File: src/rtl/cpu_pkg.sv
// Shared types and constants for the branch/status path: condition codes, FSM states, PC width.
// Pure declarations; no logic, no latency, no flow control.
package cpu_pkg;

    localparam int PC_W_DEFAULT = 9;

    localparam logic [2:0] COND_B   = 3'b000;
    localparam logic [2:0] COND_BEQ = 3'b001;
    localparam logic [2:0] COND_BNE = 3'b010;
    localparam logic [2:0] COND_BLT = 3'b011;
    localparam logic [2:0] COND_BLE = 3'b100;

    typedef enum logic [1:0] {
        IDLE = 2'd0,
        EVAL = 2'd1,
        DONE = 2'd2
    } state_t;

endpackage

File: src/rtl/status_branch_unit_cond_eval.sv
// Branch condition decode on a set of status flags.
// Purely combinational, no handshake.
module cond_eval
    import cpu_pkg::*;
(
    input  logic [2:0] cond,
    input  logic       Z,
    input  logic       N,
    input  logic       V,
    output logic       taken
);

    always_comb begin
        taken = 1'b0;
        case (cond)
            COND_B:   taken = 1'b1;
            COND_BEQ: taken = Z;
            COND_BNE: taken = ~Z;
            COND_BLT: taken = N ^ V;
            COND_BLE: taken = (N ^ V) | Z;
            default:  taken = 1'b0;
        endcase
    end

endmodule

File: src/rtl/status_branch_unit.sv
// Status register, PC and branch FSM: accept -> EVAL -> DONE (pc written entering DONE, done pulses in DONE).
// br_ready only in IDLE, so one branch every 3 cycles; pc_load/pc_inc honoured only in IDLE without an accept.
module status_branch_unit
    import cpu_pkg::*;
#(
    parameter int PC_W = PC_W_DEFAULT
) (
    input  logic            clk,
    input  logic            reset,
    input  logic            Z_in,
    input  logic            N_in,
    input  logic            V_in,
    input  logic            loads,
    input  logic            pc_load,
    input  logic [PC_W-1:0] pc_in,
    input  logic            pc_inc,
    input  logic            br_valid,
    output logic            br_ready,
    input  logic [2:0]      cond,
    input  logic [15:0]     sximm8,
    output logic            Z,
    output logic            N,
    output logic            V,
    output logic [PC_W-1:0] pc,
    output logic            done,
    output logic            taken
);

    state_t          state_q, state_d;
    logic [PC_W-1:0] pc_q, pc_d;
    logic            z_q, z_d, n_q, n_d, v_q, v_d;
    logic [2:0]      cond_snap_q, cond_snap_d;
    logic [PC_W-1:0] imm_snap_q, imm_snap_d;
    logic [PC_W-1:0] pc_snap_q, pc_snap_d;
    logic            z_snap_q, z_snap_d, n_snap_q, n_snap_d, v_snap_q, v_snap_d;
    logic            accept;
    logic            cond_taken;
    logic            unused_imm;

    // Only the low PC_W bits of the offset matter; PC arithmetic is modulo 2^PC_W.
    assign unused_imm = ^sximm8;

    cond_eval u_cond_eval (
        .cond  (cond_snap_q),
        .Z     (z_snap_q),
        .N     (n_snap_q),
        .V     (v_snap_q),
        .taken (cond_taken)
    );

    assign br_ready = (state_q == IDLE) & ~reset;
    assign accept   = br_valid & br_ready;

    always_comb begin
        state_d     = state_q;
        pc_d        = pc_q;
        z_d         = z_q;
        n_d         = n_q;
        v_d         = v_q;
        cond_snap_d = cond_snap_q;
        imm_snap_d  = imm_snap_q;
        pc_snap_d   = pc_snap_q;
        z_snap_d    = z_snap_q;
        n_snap_d    = n_snap_q;
        v_snap_d    = v_snap_q;

        case (state_q)
            IDLE: begin
                if (accept) begin
                    state_d     = EVAL;
                    cond_snap_d = cond;
                    imm_snap_d  = sximm8[PC_W-1:0];
                    pc_snap_d   = pc_q;
                    // Pre-edge flags: a loads in the accept cycle must not steer this branch.
                    z_snap_d    = z_q;
                    n_snap_d    = n_q;
                    v_snap_d    = v_q;
                end else if (pc_load) begin
                    pc_d = pc_in;
                end else if (pc_inc) begin
                    pc_d = pc_q + PC_W'(1);
                end
            end
            EVAL: begin
                state_d = DONE;
                pc_d    = pc_snap_q + PC_W'(1) + (cond_taken ? imm_snap_q : '0);
            end
            DONE:    state_d = IDLE;
            default: state_d = IDLE;
        endcase

        if (loads) begin
            z_d = Z_in;
            n_d = N_in;
            v_d = V_in;
        end
    end

    always_ff @(posedge clk or posedge reset) begin
        if (reset) begin
            state_q     <= IDLE;
            pc_q        <= '0;
            z_q         <= 1'b0;
            n_q         <= 1'b0;
            v_q         <= 1'b0;
            cond_snap_q <= '0;
            imm_snap_q  <= '0;
            pc_snap_q   <= '0;
            z_snap_q    <= 1'b0;
            n_snap_q    <= 1'b0;
            v_snap_q    <= 1'b0;
        end else begin
            state_q     <= state_d;
            pc_q        <= pc_d;
            z_q         <= z_d;
            n_q         <= n_d;
            v_q         <= v_d;
            cond_snap_q <= cond_snap_d;
            imm_snap_q  <= imm_snap_d;
            pc_snap_q   <= pc_snap_d;
            z_snap_q    <= z_snap_d;
            n_snap_q    <= n_snap_d;
            v_snap_q    <= v_snap_d;
        end
    end

    assign Z     = z_q;
    assign N     = n_q;
    assign V     = v_q;
    assign pc    = pc_q;
    assign done  = (state_q == DONE);
    assign taken = (state_q == DONE) & cond_taken;

endmodule

File: config.mk
export PLATFORM = ihp-sg13g2
export DESIGN_NAME = status_branch_unit
export DESIGN_NICKNAME = d
export VERILOG_FILES = /design/src/rtl/cpu_pkg.sv /design/src/rtl/status_branch_unit_cond_eval.sv /design/src/rtl/status_branch_unit.sv
export SDC_FILE = /design/constraint.sdc
export NUM_CORES = 1
export LEC_CHECK = 0
export BUFFER_PORTS_ARGS = -buffer_cell sg13g2_buf_2
export CAP_MARGIN = 40
export CORE_ASPECT_RATIO = 1.25
export CORE_MARGIN = 24
export CORE_UTILIZATION = 30
export CTS_CLUSTER_SIZE = 6
export DETAILED_ROUTE_END_ITERATION = 8
export GPL_TIMING_DRIVEN = 0
export HOLD_SLACK_MARGIN = 0.06
export PLACE_DENSITY = 0.45
export SLEW_MARGIN = 20
export SYNTH_ARGS = -nofsm -noshare
export SYNTH_HDL_FRONTEND = slang
export SYNTH_SLANG_ARGS = --single-unit
export TNS_END_PERCENT = 10
File: constraint.sdc
create_clock -name clk -period 2.18 [get_ports clk]
set_input_delay 0.109 -clock clk [delete_from_list [all_inputs] [get_ports clk]]
set_output_delay 0.109 -clock clk [all_outputs]
set_load 0.01 [all_outputs]
==> results of run 1 <==
==> critical path, cell delays in order, from the launching register on <==
cell and delay, ns:
dfrbpq_2 0.20, nand3b_1 0.10, a21o_2 0.19, a21oi_2 0.14, a221oi_1 0.13, or4_1 0.23
a221oi_1 0.18, buf_4 0.16, buf_8 0.08, nand3_1 0.13, buf_2 0.13, o21ai_1 0.06
o21ai_1 0.10, o21ai_1 0.08
==> cell families after synthesis <==
logic type	after synthesis	synth area share [%]
buffers and inverters	33	5.51
AOI/OAI and AO/OA	82	18.7
and+or+nand+nor	101	19.1
xor gates and xnor gates	19	6.11
muxes	23	9.29
DFF	38	41.3
==> flip-flops by register name (all words and copies together) (netlist names) <==
| name | count |
|---|---|
| N | 1 |
| V | 1 |
| Z | 1 |
| cond_snap_q | 3 |
| imm_snap_q | 9 |
| n_snap_q | 1 |
| pc | 9 |
| pc_snap_q | 9 |
| state_q | 2 |
| v_snap_q | 1 |
| z_snap_q | 1 |
==> what timing repair did <==
| item | CTS | global route |
|---|---|---|
| resized for setup | 2 | 9 |
| hold buffers | 9 | 6 |
| setup buffers | 3 | 5 |
| hold endpoints to repair | 9 | 6 |
| pin swaps | 2 | 9 |
| endpoints found under the setup margin | 3 | 3 |
==> metal layers <==
metal	share of wire [%]	wire (µm)	vias to the layer above	track usage, %
Metal5	0	0	-	0
Metal4	2.3	241	0	0
Metal2	59	6160	1025	13.4
Metal3	39	4040	37	7.01
Metal1	-	-	1260	-
==> metrics by stage <==
stage	instances	setup WS, ns	utilization [%]
finish	393	0.144	38.2
CTS	382	0.0463	37.1
detailed placement	359	-0.169	34.9
floorplan	296	0.316	-
global placement	340	0.0266	33.9
global route	393	-0.0143	38.2
==> synth_stat cells (4+ instances only) <==
library cell,count
a22oi_1,7
nor3_1,4
xor2_1,5
or2_1,7
inv_1,18
buf_1,11
and2_1,9
dfrbpq_1,38
mux2_1,22
a221oi_1,12
o21ai_1,33
xnor2_1,14
nand2_1,26
nand4_1,4
nand3_1,10
nor2_1,27
a21oi_1,25
a21o_1,4
==> layout by cell type, fill, tap and decap left out, drive strengths merged, types with 4 or more instances in the layout <==
cell,synthesis,routed
buf,15,95
dfrbpq,38,38
o21ai,33,33
nor2,27,27
nand2,26,26
a21oi,25,25
mux2,23,23
inv,18,20
dlygate4sd3,0,15
xnor2,14,14
a221oi,12,12
nand3,10,10
and2,9,9
or2,7,7
a22oi,7,7
xor2,5,5
a21o,5,5
nor3,4,4
nand4,4,4
or3,4,4
==> power by group through the flow <==
stage                     clock network, mW  registers, mW  logic [mW]
after floorplan                           0           1.35       0.700
after global placement                    0           1.39       0.948
after detailed placement                  0           1.39       0.981
after CTS                             0.337           1.38        1.00
after global routing                  0.364           1.41        1.16
final                                 0.328           1.38        1.04
==> final timing paths <==
check	start	endpoint	slack, ns	cells after the start
max in group asynchronous	reset	N	1.39	5
worst max-delay path	cond_snap_q[2]	pc[8]	0.14	13
worst min-delay path	loads	Z	0.11	2
min in group asynchronous	reset	pc_snap_q[6]	0.31	3
worst max register to register	cond_snap_q[2]	pc[8]	0.14	13
worst min register to register	pc[3]	pc[3]	0.30	2
==> layout make-up <==
cell class / instances / share of cell area (%)
buffer: 15 / 2.72
sequential: 38 / 33.7
inverter: 18 / 1.77
clock inverter: 2 / 0.197
timing repair buffer: 86 / 15.5
multi-input combinational: 225 / 43.7
clock buffer: 9 / 2.36
==> impl_metrics.env, run 1 <==
export IMPL_vias=2322
export IMPL_io_pins=52
export IMPL_max_vdd_ir_drop_mv=3.51
export IMPL_initial_utilization_pct=31.2
export IMPL_core_mm2=0.0145
export IMPL_p_clk_share_pct=11.9
export IMPL_power_leakage_nw=582
export IMPL_grt_pass1_wl_mm=15.8
export IMPL_register_area_mm2=0.00187
export IMPL_drtPass1Iterations=4
export IMPL_drc=0
export IMPL_status="completed"
export IMPL_tritoncts="done"
export IMPL_ys_ff_latch=38
export IMPL_layout_nets=430
export IMPL_drt_iter0_drc=95
export IMPL_grt_pass1_vias=2302
export IMPL_clock_latency_ns=0.23
export IMPL_layout_drive_gt1_share_pct=18.1
export IMPL_max_cap_viol_count=0
export IMPL_p_sw_share_pct=32.1
export IMPL_syn_area_per_cell_um2=15.2
export IMPL_switchingPower_mw=0.883
export IMPL_avgRoutedWirePerCell_um=26.6
export IMPL_synth_top_area_cell="dfrbpq_1"
export IMPL_syn_nets=333
export IMPL_worst_slew_pin_slew_ns=0.266
export IMPL_fill_cells=956
export IMPL_period_needed_ns=2.04
export IMPL_finalHoldViolations=0
export IMPL_yosysWarnings=1
export IMPL_p_comb_share_pct=37.9
export IMPL_die_x_um=158
export IMPL_vias_per_cell=5.91
export IMPL_port_buffers=44
export IMPL_cp_start_kind="flop"
export IMPL_grt_max_degree=9
export IMPL_drv_fanout=0
export IMPL_setup_viol=0
export IMPL_multiInputGateArea_mm2=0.00242
export IMPL_dieArea_mm2=0.0292
export IMPL_grt_use_total_pct=4.94
export IMPL_synth_ff_type="dfrbpq_1"
export IMPL_die_h_um=185
export IMPL_p_int_mw=1.87
export IMPL_p_seq_share_pct=50.2
export IMPL_finalInstanceArea_mm2=0.00554
export IMPL_ys_types=30
export IMPL_synthTopCellsByArea="dfrbpq_1 41%, mux2_1 8.9%, o21ai_1 6.6%"
export IMPL_cp_required_ns=2.28
export IMPL_worstPathMaxFanout=8
export IMPL_synth_cells=296
export IMPL_dp_hpwl_mm=8.19
export IMPL_path_clk_slew_ns=0.04
export IMPL_worstHoldPathType="input port to flop"
export IMPL_placement_rows=35
export IMPL_power_density_mw_per_mm2=497
export IMPL_fin_tns_setup_ns=0
export IMPL_synthesis_area_mm2=0.00451
export IMPL_cp_end_kind="flop"
export IMPL_clock_path_buffers=2
export IMPL_diodes=0
export IMPL_p_total_mw=2.75
export IMPL_relSlewSlack_pct=89.4
export IMPL_critical_path_class="flop to flop"
export IMPL_finalClockSkew_ns=0.00750
export IMPL_overflow=0
export IMPL_slew_violations=0
export IMPL_dpl_cell_area_mm2=0.00505
export IMPL_cts_max_level=3
export IMPL_cts_buffers=9
export IMPL_fin_crit_sh_pct=93.4
export IMPL_gp_congestion=0.455
export IMPL_yosysTopAreaCellShare_pct=41.3
export IMPL_ant_nets=0
export IMPL_nWellTaps=0
export IMPL_syn2layout_area_growth_pct=22.7
export IMPL_clockRootBuffer="buf_4"
export IMPL_totalWireLength_mm=10.4
export IMPL_max_freq_mhz=491
export IMPL_cts_sinks=38
export IMPL_whs_ns=0.110
export IMPL_antenna_found_initial=0
export IMPL_worstPathArrival_ns=2.14
export IMPL_synth_yosys_seq_area_share_pct=41.3
Power figures use the tool's default switching activity.
==> run 2: changes to the inputs <==
--- a/config.mk
+++ b/config.mk
@@ -12,7 +12,6 @@
 export CORE_UTILIZATION = 30
 export CTS_CLUSTER_SIZE = 6
 export DETAILED_ROUTE_END_ITERATION = 8
-export GPL_TIMING_DRIVEN = 0
 export HOLD_SLACK_MARGIN = 0.06
 export PLACE_DENSITY = 0.45
 export SLEW_MARGIN = 20
==> constraint.sdc (replaced) <==
create_clock -name clk -period 2.18 [get_ports clk]
set_input_delay 0.436 -clock clk [delete_from_list [all_inputs] [get_ports clk]]
set_output_delay 0.436 -clock clk [all_outputs]
set_load 0.01 [all_outputs]
==> impl_metrics.env, run 2 (synthesis results as in run 1) <==
export IMPL_power_leakage_nw=603
export IMPL_layout_drive_gt1_share_pct=16.1
export IMPL_drc=0
export IMPL_power_density_mw_per_mm2=515
export IMPL_max_freq_mhz=502
export IMPL_ant_nets=0
export IMPL_fin_tns_setup_ns=0
export IMPL_totalWireLength_mm=9.65
export IMPL_worstHoldPathType="flop to flop"
export IMPL_overflow=0
export IMPL_max_cap_viol_count=0
export IMPL_tritoncts="done"
export IMPL_cp_common_cell="a221oi_1"
export IMPL_dieArea_mm2=0.0292
export IMPL_nWellTaps=0
export IMPL_critPathMaxStageDelay_ns=0.21
export IMPL_grt_use_total_pct=4.69
export IMPL_vias_per_cell=5.99
export IMPL_gp_congestion=0.455
export IMPL_clockRootBuffer="buf_4"
export IMPL_grt_pass1_wl_mm=15.1
export IMPL_placement_rows=35
export IMPL_die_x_um=158
export IMPL_worstPathArrival_ns=2.09
export IMPL_antenna_found_initial=0
export IMPL_port_buffers=44
export IMPL_layout_nets=403
export IMPL_clock_path_buffers=2
export IMPL_cp_cell_sequence="nand3b_1, a21o_2, a22oi_1, a221oi_1, or4_1, a221oi_1, buf_2, buf_1, o21ai_1, or2_1, a221oi_1, o21ai_1"
export IMPL_register_area_mm2=0.00186
export IMPL_drt_iter0_drc=74
export IMPL_drv_fanout=0
export IMPL_syn2layout_area_growth_pct=13.6
export IMPL_path_clk_slew_ns=0.04
export IMPL_worst_slew_pin_slew_ns=0.245
export IMPL_cts_max_level=3
export IMPL_core_mm2=0.0145
export IMPL_cp_start_kind="flop"
export IMPL_fin_crit_sh_pct=91.3
export IMPL_final_common_cell="buf_2"
export IMPL_rsz0062_at_grt="no"
export IMPL_cp_required_ns=2.28
export IMPL_fill_cells=971
export IMPL_grt_max_degree=9
export IMPL_finalClockSkew_ns=0.0105
export IMPL_cts_sinks=38
export IMPL_status="completed"
export IMPL_worstPathMaxFanout=6
export IMPL_cp_slowest_cell="or4_1"
export IMPL_critical_path_class="flop to flop"
export IMPL_dp_hpwl_mm=7.72
export IMPL_cts_buffers=9
export IMPL_die_h_um=185
export IMPL_clock_latency_ns=0.23
export IMPL_final_cell_mix="45 x buf_2, 38 x dfrbpq_1, 33 x o21ai_1"
export IMPL_diodes=0
export IMPL_cp_end_kind="flop"
export IMPL_period_needed_ns=1.99
export IMPL_max_vdd_ir_drop_mv=3.43
export IMPL_initial_utilization_pct=31.2
export IMPL_grt_pass1_vias=2310
export IMPL_slew_violations=0
export IMPL_drtPass1Iterations=4
export IMPL_io_pins=52
export IMPL_finalHoldViolations=0
export IMPL_setup_viol=0
export IMPL_whs_ns=0.303
export IMPL_vias=2193
export IMPL_relSlewSlack_pct=90.2
export IMPL_multiInputGateArea_mm2=0.00241
export IMPL_avgRoutedWirePerCell_um=26.4
## run 2: cell types whose count changed in the layout (fill, tap and decap cells not counted), moves of 2 or more
cell	delta
dfrbpq_2	-3
buf_1	-6
dlygate4sd3_1	-15
buf_8	-3
buf_2	-2
dfrbpq_1	+3
## run 2: final cells by class
| cell class | count | share of cell area (%) |
|---|---|---|
| clock inverters | 2 | 0.212 |
| inverters | 18 | 1.91 |
| flip-flops and latches | 38 | 36.3 |
| multi-input cells | 225 | 46.9 |
| repair buffers | 74 | 12.1 |
| clock buffers | 9 | 2.55 |
## run 2: critical path: cells and delay by family, from the launching register on
family,cells,cell delay [ns]
AND/OR/NAND/NOR,3,0.45
buffers and inverters,2,0.24
flip-flops,1,0.20
AO/OA/AOI/OAI,7,0.96
## run 2: timing repair
action,CTS,global route
endpoints found under the setup margin,0,1
setup buffers,0,3
hold buffers,0,0
resized for setup,0,1
## run 2: where the power goes
group          internal (mW)  switching, mW
sequential              1.21          0.189
combinational          0.427          0.492
clock                  0.154          0.168
## run 2: final timing paths
| path | startpoint | to | slack (ns) | cells past startpoint |
|---|---|---|---|---|
| min in group asynchronous | reset | Z | 0.58 | 2 |
| worst max-delay path | cond_snap_q[2] | pc[8] | 0.19 | 12 |
| max in group asynchronous | reset | pc_snap_q[7] | 1.19 | 4 |
| worst min-delay path | pc[3] | pc[3] | 0.30 | 2 |
| worst min register to register | pc[3] | pc[3] | 0.30 | 2 |
| worst max register to register | cond_snap_q[2] | pc[8] | 0.19 | 12 |
## run 2: through the flow
stage	setup WS (ns)	std cells	util, %	cell area, µm²	total power, mW
after global routing	0.0195	366	35.4	5130	2.82
final	0.189	366	35.4	5130	2.64
after floorplan	0.316	296	-	4510	2.05
after CTS	0.176	363	35.2	5100	2.66
after detailed placement	0.193	352	34.2	4960	2.33
after global placement	0.189	352	34.2	4960	2.32
## run 2: routing by layer
layer	vias to the layer above	global-route usage [%]	wire length, µm
Metal3	31	6.72	3540
Metal1	1206	-	-
Metal2	956	12.7	5970
Metal4	0	0	129
Metal5	-	0	0
==> run 3: changes to the inputs <==
--- a/config.mk
+++ b/config.mk
@@ -9,11 +9,12 @@
 export CAP_MARGIN = 40
 export CORE_ASPECT_RATIO = 1.25
 export CORE_MARGIN = 24
-export CORE_UTILIZATION = 30
+export CORE_UTILIZATION = 55
 export CTS_CLUSTER_SIZE = 6
 export DETAILED_ROUTE_END_ITERATION = 8
 export HOLD_SLACK_MARGIN = 0.06
-export PLACE_DENSITY = 0.45
+export PLACE_DENSITY = 0.77
+export SKIP_LAST_GASP = 1
 export SLEW_MARGIN = 20
 export SYNTH_ARGS = -nofsm -noshare
 export SYNTH_HDL_FRONTEND = slang
==> impl_metrics.env, run 3 (synthesis results as in run 1) <==
export IMPL_crit_cells=12
export IMPL_whs_path_depth=2
export IMPL_layout_drive_gt1_share_pct=16.2
export IMPL_io_pins=52
export IMPL_worstPathArrival_ns=2.11
export IMPL_cp_end_kind="flop"
export IMPL_fill_cells=444
export IMPL_placement_rows=26
export IMPL_worst_slew_pin_slew_ns=0.240
export IMPL_tritoncts="done"
export IMPL_port_buffers=44
export IMPL_whs_endpoint="pc[3]"
export IMPL_finalHoldViolations=0
export IMPL_worstHoldPathType="flop to flop"
export IMPL_cts_buffers=9
export IMPL_die_h_um=149
export IMPL_power_leakage_nw=196
export IMPL_drt_iter0_drc=154
export IMPL_avgRoutedWirePerCell_um=23.9
export IMPL_diodes=0
export IMPL_fin_tns_setup_ns=0
export IMPL_grt_max_degree=9
export IMPL_p_sw_share_pct=31.6
export IMPL_reg2reg_from="cond_snap_q[0]"
export IMPL_cp_required_ns=2.28
export IMPL_rsz0062_at_grt="no"
export IMPL_clockRootBuffer="buf_4"
export IMPL_metal3_length_mm=3.11
export IMPL_p_comb_share_pct=34.9
export IMPL_gp_congestion=0.465
export IMPL_drc=0
export IMPL_reg2reg_depth=12
export IMPL_overflow=0
export IMPL_critPathMaxStageDelay_ns=0.22
export IMPL_hp_start="pc[3]"
export IMPL_cp_start_kind="flop"
export IMPL_worstPathMaxFanout=5
export IMPL_drv_fanout=0
export IMPL_vias_per_cell=6.14
export IMPL_dp_hpwl_mm=6.88
export IMPL_cts_hold_buf=0
export IMPL_p_seq_share_pct=53.2
export IMPL_r2r_end="pc[8]"
export IMPL_totalWireLength_mm=8.71
export IMPL_syn2layout_area_growth_pct=13.3
export IMPL_final_cell_mix="45 x buf_2, 38 x dfrbpq_1, 33 x o21ai_1"
export IMPL_p_total_mw=2.61
export IMPL_metal2Wirelength_mm=5.32
export IMPL_dieArea_mm2=0.0193
export IMPL_max_cap_viol_count=0
export IMPL_ant_nets=0
export IMPL_nWellTaps=0
export IMPL_core_mm2=0.00793
export IMPL_finalInstanceArea_mm2=0.00511
export IMPL_slew_violations=0
export IMPL_status="completed"
export IMPL_dpl_cell_area_mm2=0.00495
export IMPL_p_int_mw=1.79
export IMPL_cts_max_level=3
export IMPL_grt_pass1_vias=2216
export IMPL_antenna_found_initial=0
export IMPL_cp_slowest_cell="dfrbpq_1"
export IMPL_vias=2235
export IMPL_clock_path_buffers=2
export IMPL_drtPass1Iterations=4
export IMPL_power_density_mw_per_mm2=511
export IMPL_path_clk_slew_ns=0.04
export IMPL_setup_viol=0
export IMPL_period_needed_ns=2.01
export IMPL_layout_nets=401
export IMPL_max_vdd_ir_drop_mv=5.46
export IMPL_cp_common_cell="a221oi_1"
export IMPL_initial_utilization_pct=56.9
export IMPL_critPathLaunch="cond_snap_q[0]"
export IMPL_wl_metal4_um=287
export IMPL_max_freq_mhz=499
export IMPL_cts_sinks=38
export IMPL_finalClockSkew_ns=0.00523
export IMPL_critical_path_class="flop to flop"
export IMPL_die_x_um=129
export IMPL_cp_cell_sequence="or2_1, a21o_2, a21oi_1, a221oi_1, or4_1, a221oi_1, buf_2, buf_1, o21ai_1, or2_1, a221oi_1, o21ai_1"
export IMPL_r2r_setup_slack_ns=0.17
export IMPL_relSlewSlack_pct=90.4
export IMPL_clock_latency_ns=0.23
export IMPL_fin_crit_sh_pct=92.0
export IMPL_grt_pass1_wl_mm=13.8
export IMPL_switchingPower_mw=0.826
export IMPL_final_common_cell="buf_2"
export IMPL_critPathBufInv=2
export IMPL_p_clk_share_pct=11.9
export IMPL_grt_use_total_pct=6.38
export IMPL_crit_family="compound AO/OA/AOI/OAI gates"
run 3: power by group through the flow:
stage	clock [mW]	sequential [mW]	combinational, mW
2_1_floorplan	0	1.35	0.700
3_3_place_gp	0	1.40	0.871
3_5_place_dp	0	1.40	0.894
4_1_cts	0.316	1.39	0.904
5_1_grt	0.345	1.42	1.02
6_report	0.310	1.39	0.912
run 3: final cells by class:
type / instances / area (µm²) / share of cell area, %
inverter: 18 / 98.0 / 1.92
timing repair buffer: 72 / 604 / 11.8
clock buffer: 9 / 131 / 2.56
clock inverter: 2 / 10.9 / 0.213
sequential: 38 / 1860 / 36.4
multi-input combinational: 225 / 2410 / 47.1
run 3: timing repair:
action                                 in CTS  in global routing
setup buffers                               0                  2
setup endpoints to repair                   0                  2
endpoints found under the hold margin       0                  0
gates resized for setup                     0                  1
run 3: stage by stage:
stage	hold WS [ns]	setup WS, ns	std cells	utilization, %
floorplan	0.297	0.316	296	-
global placement	0.284	0.210	351	62.4
detailed placement	0.299	0.160	351	62.4
CTS	0.310	0.120	362	64.2
global route	0.336	0.00632	364	64.5
finish	0.316	0.175	364	64.5
run 3: per-layer routing:
layer   GRT usage (%)  part of all wire (%)
Metal5              0                     0
Metal3           8.24                    36
Metal2           18.3                    61
Metal4          0.170                   3.3
run 3: worst min-delay path: stages (launching register included):
cell and delay (ns):
dfrbpq_1 0.20, nand2_1 0.04, o21ai_1 0.04
run 3: how the worst max path moves through the flow:
stage	end	slack, ns
after floorplan	pc[8]	0.32
after global placement	pc[8]	0.21
after detailed placement	pc[8]	0.16
after CTS	pc[8]	0.12
after global routing	pc[8]	0.006
final	pc[8]	0.17
